File: src/rtl/soc_pkg.sv
// Shared definitions for the memory-mapped peripherals: register offsets,
// STATUS bit positions and the UART transmitter state encoding.
package soc_pkg;

  localparam logic [1:0] REG_TXDATA = 2'd0;
  localparam logic [1:0] REG_STATUS = 2'd1;
  localparam logic [1:0] REG_DIV    = 2'd2;

  localparam int STAT_BUSY      = 0;
  localparam int STAT_FULL      = 1;
  localparam int STAT_EMPTY     = 2;
  localparam int STAT_COUNT_LSB = 8;

  typedef enum logic [1:0] {
    TX_IDLE  = 2'd0,
    TX_START = 2'd1,
    TX_DATA  = 2'd2,
    TX_STOP  = 2'd3
  } tx_state_e;

endpackage

File: src/rtl/sync_fifo.sv
// Single-clock FIFO; dout always shows the head entry. Pushes while full and
// pops while empty are ignored. DEPTH must be a power of two.
module sync_fifo #(
  parameter int WIDTH = 8,
  parameter int DEPTH = 16
) (
  input  logic                     clk,
  input  logic                     rst,
  input  logic                     push,
  input  logic                     pop,
  input  logic [WIDTH-1:0]         din,
  output logic [WIDTH-1:0]         dout,
  output logic                     full,
  output logic                     empty,
  output logic [$clog2(DEPTH):0]   count
);

  localparam int AW    = $clog2(DEPTH);
  localparam int CNT_W = AW + 1;

  logic [WIDTH-1:0] mem [DEPTH];
  logic [AW-1:0]    wr_ptr;
  logic [AW-1:0]    rd_ptr;
  logic             do_push;
  logic             do_pop;

  assign do_push = push & ~full;
  assign do_pop  = pop & ~empty;
  assign full    = (count == CNT_W'(DEPTH));
  assign empty   = (count == '0);
  assign dout    = mem[rd_ptr];

  always_ff @(posedge clk) begin
    if (do_push) mem[wr_ptr] <= din;
  end

  // Pointers wrap naturally because DEPTH is a power of two.
  always_ff @(posedge clk) begin
    if (rst) begin
      wr_ptr <= '0;
      rd_ptr <= '0;
      count  <= '0;
    end else begin
      if (do_push) wr_ptr <= wr_ptr + AW'(1);
      if (do_pop)  rd_ptr <= rd_ptr + AW'(1);
      case ({do_push, do_pop})
        2'b10:   count <= count + CNT_W'(1);
        2'b01:   count <= count - CNT_W'(1);
        default: count <= count;
      endcase
    end
  end

endmodule

File: src/rtl/uart_tx_mmio.sv
// Memory-mapped 8N1 UART transmitter: CPU stores fill a TX FIFO that a
// serial engine drains onto O_tx, with a programmable clocks-per-bit divider.
module uart_tx_mmio
  import soc_pkg::*;
#(
  parameter int CLK_DIV    = 417,
  parameter int FIFO_DEPTH = 16
) (
  input  logic        I_clk,
  input  logic        I_rst,
  input  logic        I_sel,
  input  logic [31:0] I_addr,
  input  logic [31:0] I_data,
  input  logic [3:0]  I_mask,
  input  logic        I_we,
  output logic [31:0] O_data,
  output logic        O_stall,
  output logic        O_tx
);

  localparam int          CW      = $clog2(FIFO_DEPTH) + 1;
  localparam logic [15:0] DIV_RST = 16'(CLK_DIV);

  logic [1:0]    reg_sel;
  logic          txdata_store;
  logic          push;
  logic          pop;
  logic [7:0]    fifo_head;
  logic          fifo_full;
  logic          fifo_empty;
  logic [CW-1:0] fifo_count;

  logic [15:0]   div_q;
  logic [15:0]   div_next;
  tx_state_e     state_q;
  tx_state_e     state_d;
  logic [15:0]   baud_q;
  logic [2:0]    bitcnt_q;
  logic [7:0]    shift_q;
  logic          tx_q;
  logic          expire;
  logic          busy;
  logic [31:0]   status;
  logic          unused_bits;

  assign unused_bits = ^{I_addr[31:4], I_addr[1:0], I_data[31:16], I_mask[3:2]};

  // Handshake: a TXDATA store is accepted on the first edge where O_stall is
  // low; while the FIFO is full the CPU holds the bus and O_stall stays high.
  assign reg_sel      = I_addr[3:2];
  assign txdata_store = I_sel & I_we & (reg_sel == REG_TXDATA) & I_mask[0];
  assign push         = txdata_store & ~fifo_full;
  assign O_stall      = txdata_store & fifo_full;
  assign O_tx         = tx_q;
  assign expire       = (baud_q == 16'd0);

  sync_fifo #(
    .WIDTH (8),
    .DEPTH (FIFO_DEPTH)
  ) u_fifo (
    .clk   (I_clk),
    .rst   (I_rst),
    .push  (push),
    .pop   (pop),
    .din   (I_data[7:0]),
    .dout  (fifo_head),
    .full  (fifo_full),
    .empty (fifo_empty),
    .count (fifo_count)
  );

  // A divider of zero would stall the bit timer, so it is promoted to one.
  always_comb begin
    div_next = div_q;
    if (I_mask[0]) div_next[7:0]  = I_data[7:0];
    if (I_mask[1]) div_next[15:8] = I_data[15:8];
    if (div_next == 16'd0) div_next = 16'd1;
  end

  always_ff @(posedge I_clk) begin
    if (I_rst) begin
      div_q <= DIV_RST;
    end else if (I_sel && I_we && (reg_sel == REG_DIV)) begin
      div_q <= div_next;
    end
  end

  always_ff @(posedge I_clk) begin
    if (I_rst) state_q <= TX_IDLE;
    else       state_q <= state_d;
  end

  always_comb begin
    state_d = state_q;
    pop     = 1'b0;
    case (state_q)
      TX_IDLE: begin
        if (!fifo_empty) begin
          pop     = 1'b1;
          state_d = TX_START;
        end
      end
      TX_START: if (expire) state_d = TX_DATA;
      TX_DATA:  if (expire && (bitcnt_q == 3'd7)) state_d = TX_STOP;
      TX_STOP:  if (expire) state_d = TX_IDLE;
      default:  state_d = TX_IDLE;
    endcase
  end

  // The divider is sampled only on reload, so a DIV write never alters a bit
  // already in flight.
  always_ff @(posedge I_clk) begin
    if (I_rst) begin
      tx_q     <= 1'b1;
      baud_q   <= '0;
      bitcnt_q <= '0;
      shift_q  <= '0;
    end else begin
      case (state_q)
        TX_IDLE: begin
          if (pop) begin
            shift_q <= fifo_head;
            tx_q    <= 1'b0;
            baud_q  <= div_q - 16'd1;
          end
        end
        TX_START: begin
          if (expire) begin
            tx_q     <= shift_q[0];
            baud_q   <= div_q - 16'd1;
            bitcnt_q <= '0;
          end else begin
            baud_q <= baud_q - 16'd1;
          end
        end
        TX_DATA: begin
          if (expire) begin
            baud_q <= div_q - 16'd1;
            if (bitcnt_q == 3'd7) begin
              tx_q <= 1'b1;
            end else begin
              shift_q  <= shift_q >> 1;
              tx_q     <= shift_q[1];
              bitcnt_q <= bitcnt_q + 3'd1;
            end
          end else begin
            baud_q <= baud_q - 16'd1;
          end
        end
        TX_STOP: begin
          if (!expire) baud_q <= baud_q - 16'd1;
        end
        default: tx_q <= 1'b1;
      endcase
    end
  end

  always_comb begin
    busy   = (state_q != TX_IDLE);
    status = '0;
    status[STAT_BUSY]             = busy;
    status[STAT_FULL]             = fifo_full;
    status[STAT_EMPTY]            = fifo_empty;
    status[STAT_COUNT_LSB +: 8]   = 8'(fifo_count);
    O_data = '0;
    if (I_sel) begin
      case (reg_sel)
        REG_STATUS: O_data = status;
        REG_DIV:    O_data = {16'd0, div_q};
        default:    O_data = '0;
      endcase
    end
  end

endmodule

File: config.mk
export PLATFORM = ihp-sg13g2
export DESIGN_NAME = uart_tx_mmio
export DESIGN_NICKNAME = d
export VERILOG_FILES = /design/src/rtl/soc_pkg.sv /design/src/rtl/sync_fifo.sv /design/src/rtl/uart_tx_mmio.sv
export SDC_FILE = /design/constraint.sdc
export NUM_CORES = 1
export LEC_CHECK = 0
export BUFFER_PORTS_ARGS = -buffer_cell sg13g2_buf_4
export CORE_MARGIN = 20
export CORE_UTILIZATION = 59
export CTS_BUF_LIST = sg13g2_buf_4 sg13g2_buf_8
export DETAILED_ROUTE_END_ITERATION = 16
export GPL_TIMING_DRIVEN = 1
export PLACE_DENSITY = 0.86
export SYNTH_ARGS = -nofsm -noshare
export SYNTH_HDL_FRONTEND = slang
export SYNTH_SLANG_ARGS = --single-unit
File: constraint.sdc
create_clock -name I_clk -period 1.7 [get_ports I_clk]
set_input_delay 0.255 -clock I_clk [delete_from_list [all_inputs] [get_ports I_clk]]
set_output_delay 0.255 -clock I_clk [all_outputs]
set_load 0.005 [all_outputs]
# After elaboration in Yosys (flattened, before gate mapping)

Memory sizes are Yosys's and may differ from the RTL's. A register that Yosys moved wholly into a read port is not among the register bits.
Index checks and enable logic that the tools add are counted.

Flip-flop bits (word level): 59
Memory bits (writable): 128
Input bits: 72
Output and inout bits: 34
Word-level logic and storage cells: 96
Memories: 1

Add/subtract/negate cells: 7
Equal/unequal tests: 17
Mux-type cells: 34
Bitwise gates (word level): 9
Reductions and logical operators: 19

Memories:

| name       | depth | width | read ports | clocked after Yosys merged registers in | write ports | line            | source |
|---|---|---|---|---|---|---|---|
| u_fifo.mem | 16    | 8     | 1          | 1                                       | 1           | sync_fifo.sv:21 | `logic [WIDTH-1:0] mem [DEPTH];` |

Operators with widths:

| operator              | number |
|---|---|
| $mux 16               | 5 |
| $pmux 16 s3           | 1 |
| $mux 8                | 5 |
| $logic_not 16->1      | 2 |
| $pmux 16 s2           | 1 |
| $sub 16x1->16 const B | 2 |
| $pmux 8 s2            | 1 |
| $reduce_and 4->1      | 4 |
| $ne 2x2->1 const B    | 7 |
| $pmux 5 s2            | 1 |
| $mux 3                | 3 |
| $add 4x1->4 const B   | 2 |
| $eq 2x2->1 const B    | 4 |
| $mux 1                | 8 |
| $mux 2                | 4 |
| $mux 4                | 2 |
| $pmux 2 s4            | 1 |
| $reduce_bool 2->1     | 4 |
| $and 1x1->1           | 7 |
| $eq 2x1->1 const B    | 3 |
| $pmux 3 s2            | 1 |
| $add 5x1->5 const B   | 1 |
| $eq 5x5->1 const B    | 1 |
| $logic_not 5->1       | 1 |
| other kinds (11)      | 15 |

# Longest topological paths before layout

Gate-level depths: netlist (run 1).

Word-level depth: 7
Mapped depth: 10

# Cells and area by module

A second synthesis (run 1) with hierarchy kept.

Cells, all modules: 929
Area total of the unflattened synthesis: 18964.7 µm²

By module, submodules not included:

| module       | instances | cells an instance | area an instance (µm²) | sequential area each (µm²) |
|---|---|---|---|---|
| sync_fifo    | 1         | 487               | 12890.7                | 7103.4 |
| uart_tx_mmio | 1         | 442               | 6074.0                 | 2253.5 |

# Least setup slack after synthesis (run 1)

OpenSTA, ideal clock, no wires.

Path kind: input-to-reg
From: input I_mask[0]
To: memory u_fifo.mem[11][1]
Setup time: 122 ps
Arrival: 1357 ps
Required time: 1578 ps
Slack: 221 ps
Cell stages on the path: 10
Path buffers: 4
Cells stage by stage: buf_2 -> nor2b_1 -> and3_1 -> buf_2 -> nand3_1 -> buf_2 -> or2_1 -> nor3_1 -> buf_2 -> mux2_1

Cells in the longest elaborated chain, start to end: 5

RTL lines:

| item                         | line               | source |
|---|---|---|
| start, declared              | uart_tx_mmio.sv:14 | `input logic [3:0] I_mask,` |
| $and 1x1->1                  | uart_tx_mmio.sv:51 | `assign txdata_store = I_sel & I_we & (reg_sel == REG_TXDATA) & I_mask[0];` |
| $and 1x1->1                  | uart_tx_mmio.sv:52 | `assign push = txdata_store & ~fifo_full;` |
| $and 1x1->1                  | sync_fifo.sv:27    | `assign do_push = push & ~full;` |
| $mux 1                       | sync_fifo.sv:34    | `if (do_push) mem[wr_ptr] <= din;` |
| $mux 1 (not written as such) | sync_fifo.sv:34    |  |
| end, declared                | sync_fifo.sv:21    |  |

Every way passes these cells.

# Final worst setup path (run 1)

From: register baud_q[8]
To: register baud_q[14]

Cells in the longest elaborated chain, start to end: 3
Elaborated cells between the ends (all ways): 7

RTL lines:

| item                                                     | line                                     | source |
|---|---|---|
| start, declared                                          | uart_tx_mmio.sv:37                       | `logic [15:0] baud_q;` |
| start signal, assigned                                   | uart_tx_mmio.sv:124                      | `baud_q <= div_q - 16'd1;` |
| start signal, assigned                                   | uart_tx_mmio.sv:130                      | `baud_q <= div_q - 16'd1;` |
| start signal, assigned                                   | uart_tx_mmio.sv:133                      | `baud_q <= baud_q - 16'd1;` |
| $sub 16x1->16 / $logic_not 16->1 (equally long branches) | n/a                                      |  |
| $mux 16, or another cell as far along                    | uart_tx_mmio.sv:128, uart_tx_mmio.sv:137 |  |
| $pmux 16 s3 / $reduce_and 2->1 (equally long branches)   | n/a                                      |  |

Several ways; a longest one is shown, not always the timed one. The select of a mux whose other input is x is not followed.
A chain may end at the register's enable or synchronous reset.

==> results of run 1 <==
==> worst paths after layout <==
| kind | cells after the start | slack [ps] | to |
|---|---|---|---|
| max | 6 | 90 | baud_q[14] |
| min | 3 | 120 | div_q[15] |
| max reg2reg | 6 | 90 | baud_q[14] |
| min reg2reg | 1 | 310 | u_fifo.mem[12][7] |
==> worst max-delay path, cell delays in order (launching register included) <==
cell,delay [ps]
sg13g2_dfrbpq_1,190
sg13g2_nor4_2,210
sg13g2_nand4_1,290
sg13g2_o21ai_1,270
sg13g2_a21oi_2,190
sg13g2_nand2b_2,200
sg13g2_o21ai_1,130
==> through the flow <==
stage,std cells,setup WS (ps),hold slack [ps]
floorplan,1101,221,289
global placement,1131,102,308
detailed placement,1131,65.1,310
CTS,1181,42.3,96.6
global route,1182,-2.05,85.2
finish,1182,88.9,122
==> cell type report <==
type                    instances  area [µm²]
repair buffers                141        1430
inverters                      14        83.5
tie cells                     207        1500
clock buffers                  49        1160
clock inverters                 1        5.44
flip-flops and latches        191        9360
fillers                      1221        8430
multi-input cells             579        7750
==> layer usage <==
layer   routed length, µm  vias up
Metal5                 49        -
Metal4                886        2
Metal3              14900      167
Metal2              17700     3352
Metal1                  -     3703
==> cells in the final DEF, fill, tap and decap left out, types with 5 or more instances in the layout <==
cell type	count
sg13g2_xnor2_1	18
sg13g2_nor2b_1	30
sg13g2_nor2_1	43
sg13g2_nor4_2	6
sg13g2_a21o_1	9
sg13g2_tielo	16
sg13g2_buf_4	52
sg13g2_nor4_1	11
sg13g2_buf_8	50
sg13g2_mux2_1	136
sg13g2_tiehi	191
sg13g2_buf_2	8
sg13g2_a221oi_1	8
sg13g2_o21ai_1	33
sg13g2_a21oi_1	47
sg13g2_xor2_1	5
sg13g2_a22oi_1	26
sg13g2_nand2_1	61
sg13g2_mux4_1	33
sg13g2_nor3_2	7
sg13g2_nand4_1	10
sg13g2_dfrbpq_1	191
sg13g2_buf_1	80
sg13g2_nand2b_1	19
sg13g2_inv_1	13
sg13g2_or4_1	5
sg13g2_nand3_1	16
sg13g2_nor3_1	20
sg13g2_and2_1	16
==> sequential cells by signal, indices dropped and copies added (netlist names), named ones only <==
name           cells
baud_q            16
bitcnt_q           3
u_fifo.rd_ptr      4
u_fifo.wr_ptr      4
u_fifo.mem       128
div_q             16
state_q            2
shift_q            8
O_tx               1
u_fifo.count       5
==> timing repair <==
| item | 4_1_cts | 5_1_grt |
|---|---|---|
| gates resized for setup | 1 | 0 |
| endpoints found under the setup margin | 1 | 2 |
| pin swaps | 0 | 1 |
| setup buffers | 0 | 1 |
==> where the power goes <==
group	total (W)	switching [W]	internal, W
sequential	0.00671	0.000200	0.00651
combinational	0.00233	0.00130	0.00103
clock	0.00338	0.00127	0.00211
==> logic make-up after synthesis <==
family	synth area share, %
AO/OA/AOI/OAI	7.00
AND/OR/NAND/NOR	13.4
flip-flops	51.7
XOR/XNOR	1.84
multiplexers	20.6
other	0.0802
buffers and inverters	5.46
==> flow_summary.yaml, run 1 <==
status:
  outcome: "finished with violations"
  failed_checks: "fanout limit"
global_routing:
  grt_util_metal3_pct: 15.9
  grt_pass1_vias: 7524
  grt_busiest_layer: "Metal2"
  grt_first_pass_wirelength_mm: 52.0
  metal4_capacity_usage_during_global_routing_pct: 0.0481
  globalRouteTotalUtil_pct: 9.82
  grt_antenna_before_repair: 0
  grt_start_max_net_pins: 17
  grt_util_metal2_pct: 24.1
  grt.overflow.total: 0
clock_network:
  maximum_buffer_depth_of_the_clock_tree: 3
  cts_htree_levels: 5
  cts_clock_pin_slew_for_the_worst_setup_and_hold_paths_ps: 30
  cts.sinks: 191
  cts_tree: "done"
  clk_latency_ps: 310
  cts_hold_buffers: 0
  ctsRootBufferMaster: "sg13g2_buf_8"
  cts_inserted_buffers: 49
worst_setup_path:
  worstReg2RegStart: "baud_q[8]"
  cp-start-kind: "flop"
  startpoint: "baud_q[8]"
  critPathKind: "flop to flop"
  timing.critical_path.fanout_max: 6
  timing.critical_path.required_ps: 1880
  cp.arrival_ps: 1790
  endpoint_kind: "flop"
cells_and_area:
  finish.utilization_pct: 71.6
  final_cell_area_um2: 21300
  insertedDiodeCount: 0
  post_route_cells_drive_above_1_share_pct: 11.3
  nNetsFinal: 1255
  syn_to_final_growth_pct: 17.6
timing:
  number_of_max_fanout_violations_in_the_final_report: 1
  timing.setup.tns_ps: 0
  timing.max_slew.rel_slack_pct: 86.3
  fmax_ghz: 0.621
  skew_ps: 7.21
  finalCritPeriodShare_pct: 94.8
  finalHoldViolations: 0
  worst_pin_slew_ps: 343
  count_of_endpoints_failing_setup_in_the_final_report: 0
  final_period_minus_worst_setup_slack_ps: 1610
  finalMaxSlewViolations: 0
pwr:
  vdd_ir_drop_max_mv: 13.3
  totalPowerFinal_w: 0.0124
  power_density_nw_per_um2: 584
  leakage_nw: 671
placed_design:
  portBuffers: 41
  detailed_place_hpwl_mm: 24.7
  place_congestion: 0.521
  placement.cell_area_um2: 20100
die:
  fp-row-count: 45
  die_height_um: 215
  io-pin-count: 106
  die-area_um2: 46300
  effective_utilization_at_floorplan_pct: 60.9
  placeableCoreArea_um2: 29700
  floorplan.die.width_um: 215
  taps: 0
yosys:
  yosys-top-cells-area: "sg13g2_dfrbpq_1 (52%), sg13g2_mux2_1 (14%), sg13g2_mux4_1 (6.9%)"
  synth_top_area_share_pct: 51.7
  syn-cell-area_um2: 18100
  synth.distinct_cells: 40
  ys_seq_area_share_pct: 51.7
  synth.most_common_cell: "sg13g2_dfrbpq_1"
  synth.ff_latch_count: 191
  dominantRegCellSynth: "sg13g2_dfrbpq_1"
  ys_warn_count: 1
  syn-mean-instance-area_um2: 20.2
  yosys.area.top_type: "sg13g2_dfrbpq_1"
  postSynthCellCount: 896
  netlist_top_cells_count: "sg13g2_dfrbpq_1 (191), sg13g2_mux2_1 (136), sg13g2_buf_1 (71)"
run:
  max-cap-violations: 0
drt:
  wl_per_cell_um: 28.3
  drc_violations_left: 0
  route.antenna.remaining_nets: 0
  routed_wirelength_mm: 33.5
  drt_iter0_markers: 438
  drtPass1Iterations: 5
  viasPerCell: 6.11
  vias: 7224
min_path:
  min-delay-path-class: "input pin to flop"
  hold_path_startpoint: "I_data[15]"
(Power assumes the default switching activity.)
==> inputs of run 2 (changes only) <==
--- a/config.mk
+++ b/config.mk
@@ -11,7 +11,7 @@
 export CTS_BUF_LIST = sg13g2_buf_4 sg13g2_buf_8
 export DETAILED_ROUTE_END_ITERATION = 16
 export GPL_TIMING_DRIVEN = 1
-export PLACE_DENSITY = 0.86
+export PLACE_DENSITY_LB_ADDON = 0.1
 export SYNTH_ARGS = -nofsm -noshare
 export SYNTH_HDL_FRONTEND = slang
 export SYNTH_SLANG_ARGS = --single-unit
==> run 2 against run 1 <==
The run still ends with fanout limit unresolved. Final cell count is essentially flat. Clock power about the same. Combinational power about the same. First-iteration DRC count fell by 5.7%. Wire length fell by 5.1%. Fmax up 0.35%. Final area increased by 0.10%. Critical path type is now flop to output port. Largest power group unchanged. Highest routed layer is now Metal4.
==> flow_summary.yaml, run 2 (synthesis gave the netlist of run 1 again) <==
timing:
  timing.max_slew.rel_slack_pct: 86.7
  final_period_minus_worst_setup_slack_ps: 1610
  finalCritPeriodShare_pct: 94.4
  number_of_max_fanout_violations_in_the_final_report: 1
  finalMaxSlewViolations: 0
  count_of_endpoints_failing_setup_in_the_final_report: 0
  worst_pin_slew_ps: 333
  fmax_ghz: 0.623
  skew_ps: 6.05
  timing.setup.tns_ps: 0
  finalHoldViolations: 0
  setup_repair_after_global_routing_missed_its_margin: "no"
die:
  floorplan.die.width_um: 215
  die-area_um2: 46300
  effective_utilization_at_floorplan_pct: 60.9
  io-pin-count: 106
  fp-row-count: 45
  taps: 0
  die_height_um: 215
  placeableCoreArea_um2: 29700
cells_and_area:
  insertedDiodeCount: 0
  post_route_cells_drive_above_1_share_pct: 11.7
  most_frequent_cells_in_the_layout: "sg13g2_dfrbpq_1 (191), sg13g2_tiehi (191), sg13g2_mux2_1 (136)"
  num-fill-cells: 1291
  largest_registers: "u_fifo.mem: 128 flops, baud_q: 16 flops, div_q: 16 flops"
  fin_cells: 1181
  largest_register: "u_fifo.mem"
  nNetsFinal: 1254
  final_cell_area_um2: 21300
  syn_to_final_growth_pct: 17.7
  largest_reg_flops: 128
drt:
  routed_wirelength_mm: 31.8
  drc_violations_left: 0
  drtPass1Iterations: 4
  vias: 6930
  viasPerCell: 5.87
  drt_iter0_markers: 413
  wl_per_cell_um: 26.9
  route.antenna.remaining_nets: 0
global_routing:
  globalRouteTotalUtil_pct: 9.31
  grt_antenna_before_repair: 0
  grt_start_max_net_pins: 17
  grt_first_pass_wirelength_mm: 49.2
  grt_pass1_vias: 7413
  grt.overflow.total: 0
pwr:
  seqPwrFrac_pct: 54.1
  vdd_ir_drop_max_mv: 9.94
  p_sw_share_pct: 22.0
  pwr-share-comb_pct: 18.8
  power.share.clock_pct: 27.1
  leakage_nw: 659
  cellInternalPower_w: 0.00965
  switching_power_w: 0.00272
  power_density_nw_per_um2: 581
status:
  outcome: "finished with violations"
  failed_checks: "fanout limit"
run:
  max-cap-violations: 0
worst_setup_path:
  cp.arrival_ps: 1350
  timing.critical_path.fanout_max: 7
  cp-start-kind: "flop"
  worstReg2RegStart: "u_fifo.count[1]"
  critPathKind: "flop to output port"
  startpoint: "u_fifo.count[1]"
  timing.critical_path.required_ps: 1440
  endpoint_kind: "output port"
min_path:
  hold_path_startpoint: "I_data[10]"
  min-delay-path-class: "input pin to flop"
clock_network:
  cts_clock_pin_slew_for_the_worst_setup_and_hold_paths_ps: 30
  maximum_buffer_depth_of_the_clock_tree: 3
  cts_inserted_buffers: 49
  cts_htree_levels: 5
  cts_tree: "done"
  ctsRootBufferMaster: "sg13g2_buf_8"
  clk_latency_ps: 300
  cts_hold_buffers: 0
  cts.sinks: 191
placed_design:
  detailed_place_hpwl_mm: 23.8
  placement.cell_area_um2: 20100
  place_congestion: 0.510
  portBuffers: 41
  placed_cell_count: 1129
-- run 2: cell types whose count changed in the layout (fill, tap and decap cells not counted), sizes merged --
cell and delta:
buf -1
-- run 2: per-layer routing --
metal	global-route usage, %	wire length, µm	share of wire [%]
Metal3	16.4	15300	48
Metal5	0	0	0
Metal4	0.0674	609	1.9
Metal2	21.3	15800	50
-- run 2: worst max-delay path, stage by stage, from the launching register on --
cell             delay [ps]
sg13g2_dfrbpq_1         230
sg13g2_or4_1            290
sg13g2_nor2_1           200
sg13g2_a22oi_1          130
sg13g2_nor2b_1           80
sg13g2_buf_4            100
-- run 2: through the flow --
stage	utilization [%]	setup slack [ps]	power [W]	hold slack, ps
final	71.7	94.6	0.0124	123
after global routing	71.7	1.55	0.0128	91.2
after CTS	71.6	89.5	0.0124	101
after detailed placement	67.7	67.1	0.00902	309
after global placement	67.7	68.4	0.00901	308
after floorplan	-	221	0.00847	289
-- run 2: path summary, 6_finish.rpt --
path	end	slack [ps]	cells past startpoint
max	O_data[2]	90	5
min	div_q[10]	120	3
max reg2reg	baud_q[2]	130	7
min reg2reg	u_fifo.mem[8][4]	320	1
-- run 2: final cells by class --
| class | instances | area, µm² | area share [%] |
|---|---|---|---|
| Clock inverter | 1 | 5.44 | 0.0255 |
| Inverter | 14 | 83.5 | 0.392 |
| Clock buffer | 49 | 1160 | 5.42 |
| Tie cell | 207 | 1500 | 7.05 |
| Timing Repair Buffer | 140 | 1460 | 6.84 |
| Multi-Input combinational cell | 579 | 7750 | 36.4 |
| Sequential cell | 191 | 9360 | 43.9 |
-- run 2: power by group through the flow --
stage               sequential, W  combinational [W]  clock [W]
floorplan                 0.00664            0.00183          0
detailed placement        0.00675            0.00227          0
CTS                       0.00670            0.00228    0.00338
global route              0.00672            0.00255    0.00357
global placement          0.00675            0.00226          0
finish                    0.00670            0.00233    0.00335
-- run 2: what timing repair did --
action	4_1_cts	5_1_grt
setup endpoints to repair	0	8
setup buffers	0	2
gates resized for setup	0	0
==> inputs of run 3 (changes only) <==
--- a/config.mk
+++ b/config.mk
@@ -11,7 +11,8 @@
 export CTS_BUF_LIST = sg13g2_buf_4 sg13g2_buf_8
 export DETAILED_ROUTE_END_ITERATION = 16
 export GPL_TIMING_DRIVEN = 1
-export PLACE_DENSITY_LB_ADDON = 0.1
+export PLACE_DENSITY = 0.82
 export SYNTH_ARGS = -nofsm -noshare
 export SYNTH_HDL_FRONTEND = slang
 export SYNTH_SLANG_ARGS = --single-unit
+export TNS_END_PERCENT = 100
==> run 3 against run 2 <==
Sequential share of layout area increased by 0.079 points. Final area decreased by 0.18%. First-iteration DRC count decreased by 12%. Combinational power about the same. Setup slack improved by 17 ps. Highest routed layer unchanged. Critical path type is now flop to flop. Die area unchanged. Register-to-register slack got worse by 20 ps. Clock-buffer cell count unchanged. Non-clock buffer count unchanged. Critical endpoint is now baud_q[7]. Worst hold slack got worse by 0.62 ps. The flow still finishes with violations (fanout limit).
==> flow_summary.yaml, run 3 (synthesis gave the netlist of run 1 again) <==
cells_and_area:
  insertedDiodeCount: 0
  largest_reg_flops: 128
  syn_to_final_growth_pct: 17.5
  post_route_cells_drive_above_1_share_pct: 11.3
  largest_registers: "u_fifo.mem: 128 flops, baud_q: 16 flops, div_q: 16 flops"
  final_cell_area_um2: 21300
  largest_register: "u_fifo.mem"
  nNetsFinal: 1254
  most_frequent_cells_in_the_layout: "sg13g2_dfrbpq_1 (191), sg13g2_tiehi (191), sg13g2_mux2_1 (136)"
global_routing:
  grt_pass1_vias: 7408
  grt_start_max_net_pins: 17
  grt.overflow.total: 0
  grt_antenna_before_repair: 0
  globalRouteTotalUtil_pct: 9.40
  grt_first_pass_wirelength_mm: 50.0
timing:
  timing.setup.tns_ps: 0
  worst_pin_slew_ps: 340
  finalCritPeriodShare_pct: 93.4
  count_of_endpoints_failing_setup_in_the_final_report: 0
  finalMaxSlewViolations: 0
  whs_ps: 122
  number_of_max_fanout_violations_in_the_final_report: 1
  fmax_ghz: 0.630
  skew_ps: 7.24
  timing.max_slew.rel_slack_pct: 86.4
  final_period_minus_worst_setup_slack_ps: 1590
  finalHoldViolations: 0
clock_network:
  cts_inserted_buffers: 49
  cts_clock_pin_slew_for_the_worst_setup_and_hold_paths_ps: 30
  cts.sinks: 191
  cts_htree_levels: 5
  clk_latency_ps: 310
  cts_hold_buffers: 0
  cts_tree: "done"
  ctsRootBufferMaster: "sg13g2_buf_8"
  maximum_buffer_depth_of_the_clock_tree: 3
worst_setup_path:
  timing.critical_path.required_ps: 1890
  reg2reg_to: "baud_q[7]"
  startpoint: "baud_q[4]"
  cp-start-kind: "flop"
  timing.critical_path.fanout_max: 8
  worst-path-stages: 9
  endpoint_kind: "flop"
  worst_path_largest_cell_delay_ps: 210
  critPathSlowestCell: "sg13g2_dfrbpq_1"
  setup.reg_to_reg.worst_slack_ps: 110
  critPathKind: "flop to flop"
  cp_cell_sequence: "nor3_1 > nand4_1 > buf_1 > buf_2 > nor4_2 > a21oi_2 > buf_2 > nor3_1 > a21o_1"
  worstReg2RegStart: "baud_q[4]"
  worst_path_dominant_cell_family: "simple AND/OR/NAND/NOR gates"
  cp.arrival_ps: 1780
  worst_reg2reg_path_depth: 9
  timing.critical_path.buf_inv: 3
min_path:
  hold_path_startpoint: "I_data[15]"
  min_path_cells: 3
  min-delay-path-class: "input pin to flop"
  endpoint_of_the_worst_hold_path: "div_q[15]"
pwr:
  power_density_nw_per_um2: 584
  p_sw_share_pct: 22.2
  leakage_nw: 663
  switching_power_w: 0.00275
  cellInternalPower_w: 0.00966
  pwr-share-comb_pct: 18.7
  power.share.clock_pct: 27.1
  seqPwrFrac_pct: 54.1
  vdd_ir_drop_max_mv: 8.53
drt:
  route.antenna.remaining_nets: 0
  drc_violations_left: 0
  drtPass1Iterations: 5
  drt_iter0_markers: 365
  routed_wirelength_mm: 32.3
  wl_per_cell_um: 27.4
  vias: 7080
  viasPerCell: 5.99
status:
  outcome: "finished with violations"
  failed_checks: "fanout limit"
die:
  floorplan.die.width_um: 215
  die-area_um2: 46300
  die_height_um: 215
  io-pin-count: 106
  placeableCoreArea_um2: 29700
  taps: 0
  effective_utilization_at_floorplan_pct: 60.9
  fp-row-count: 45
placed_design:
  place_congestion: 0.502
  detailed_place_hpwl_mm: 24.6
  placement.cell_area_um2: 20100
  portBuffers: 41
run:
  max-cap-violations: 0
## run 3: final cells by class
class	count	area, µm²
clock buffers	49	1160
clock inverters	1	5.44
fillers	1271	8450
inverters	14	83.5
multi-input cells	579	7750
flip-flops and latches	191	9360
tie cells	207	1500
repair buffers	140	1420
## run 3: power groups by stage
| stage | logic [W] | clock network (W) | registers (W) |
|---|---|---|---|
| after CTS | 0.00226 | 0.00337 | 0.00672 |
| final | 0.00232 | 0.00337 | 0.00672 |
| after detailed placement | 0.00224 | 0 | 0.00677 |
| after global placement | 0.00219 | 0 | 0.00676 |
| after global routing | 0.00252 | 0.00356 | 0.00675 |
| after floorplan | 0.00183 | 0 | 0.00664 |
## run 3: repair_timing
| action | 4_1_cts | 5_1_grt |
|---|---|---|
| setup endpoints to repair | 0 | 1 |
| resized for setup | 0 | 1 |
| setup buffers | 0 | 2 |
## run 3: how the worst max path moves through the flow
stage	end	slack [ps]
after CTS	O_data[2]	120
after detailed placement	u_fifo.mem[9][6]	40
final	baud_q[7]	110
after global placement	u_fifo.mem[15][4]	80
after floorplan	u_fifo.mem[11][1]	220
after global routing	baud_q[7]	-4
## run 3: worst reg2reg max path, stage delays in order (launching register included)
cell             delay [ps]
sg13g2_dfrbpq_1         210
sg13g2_nor3_1           160
sg13g2_nand4_1          130
sg13g2_buf_1            180
sg13g2_buf_2            160
sg13g2_nor4_2           150
sg13g2_a21oi_2          100
sg13g2_buf_2            130
sg13g2_nor3_1           150
sg13g2_a21o_1           110
## run 3: metal layers
| layer | global-route usage, % | wire (µm) | up-vias |
|---|---|---|---|
| Metal5 | 0 | 0 | - |
| Metal3 | 15.6 | 14900 | 153 |
| Metal2 | 22.7 | 16700 | 3225 |
| Metal4 | 0.0289 | 716 | 0 |
| Metal1 | - | - | 3702 |
## run 3: per-stage QoR
step | power, W | worst slack (ps) | std cells | utilization, %
after floorplan | 0.00847 | 221 | 1101 | -
after global placement | 0.00895 | 82.1 | 1129 | 67.6
after detailed placement | 0.00902 | 37.6 | 1129 | 67.6
after CTS | 0.0123 | 124 | 1179 | 71.5
after global routing | 0.0128 | -4.02 | 1181 | 71.6
final | 0.0124 | 112 | 1181 | 71.6
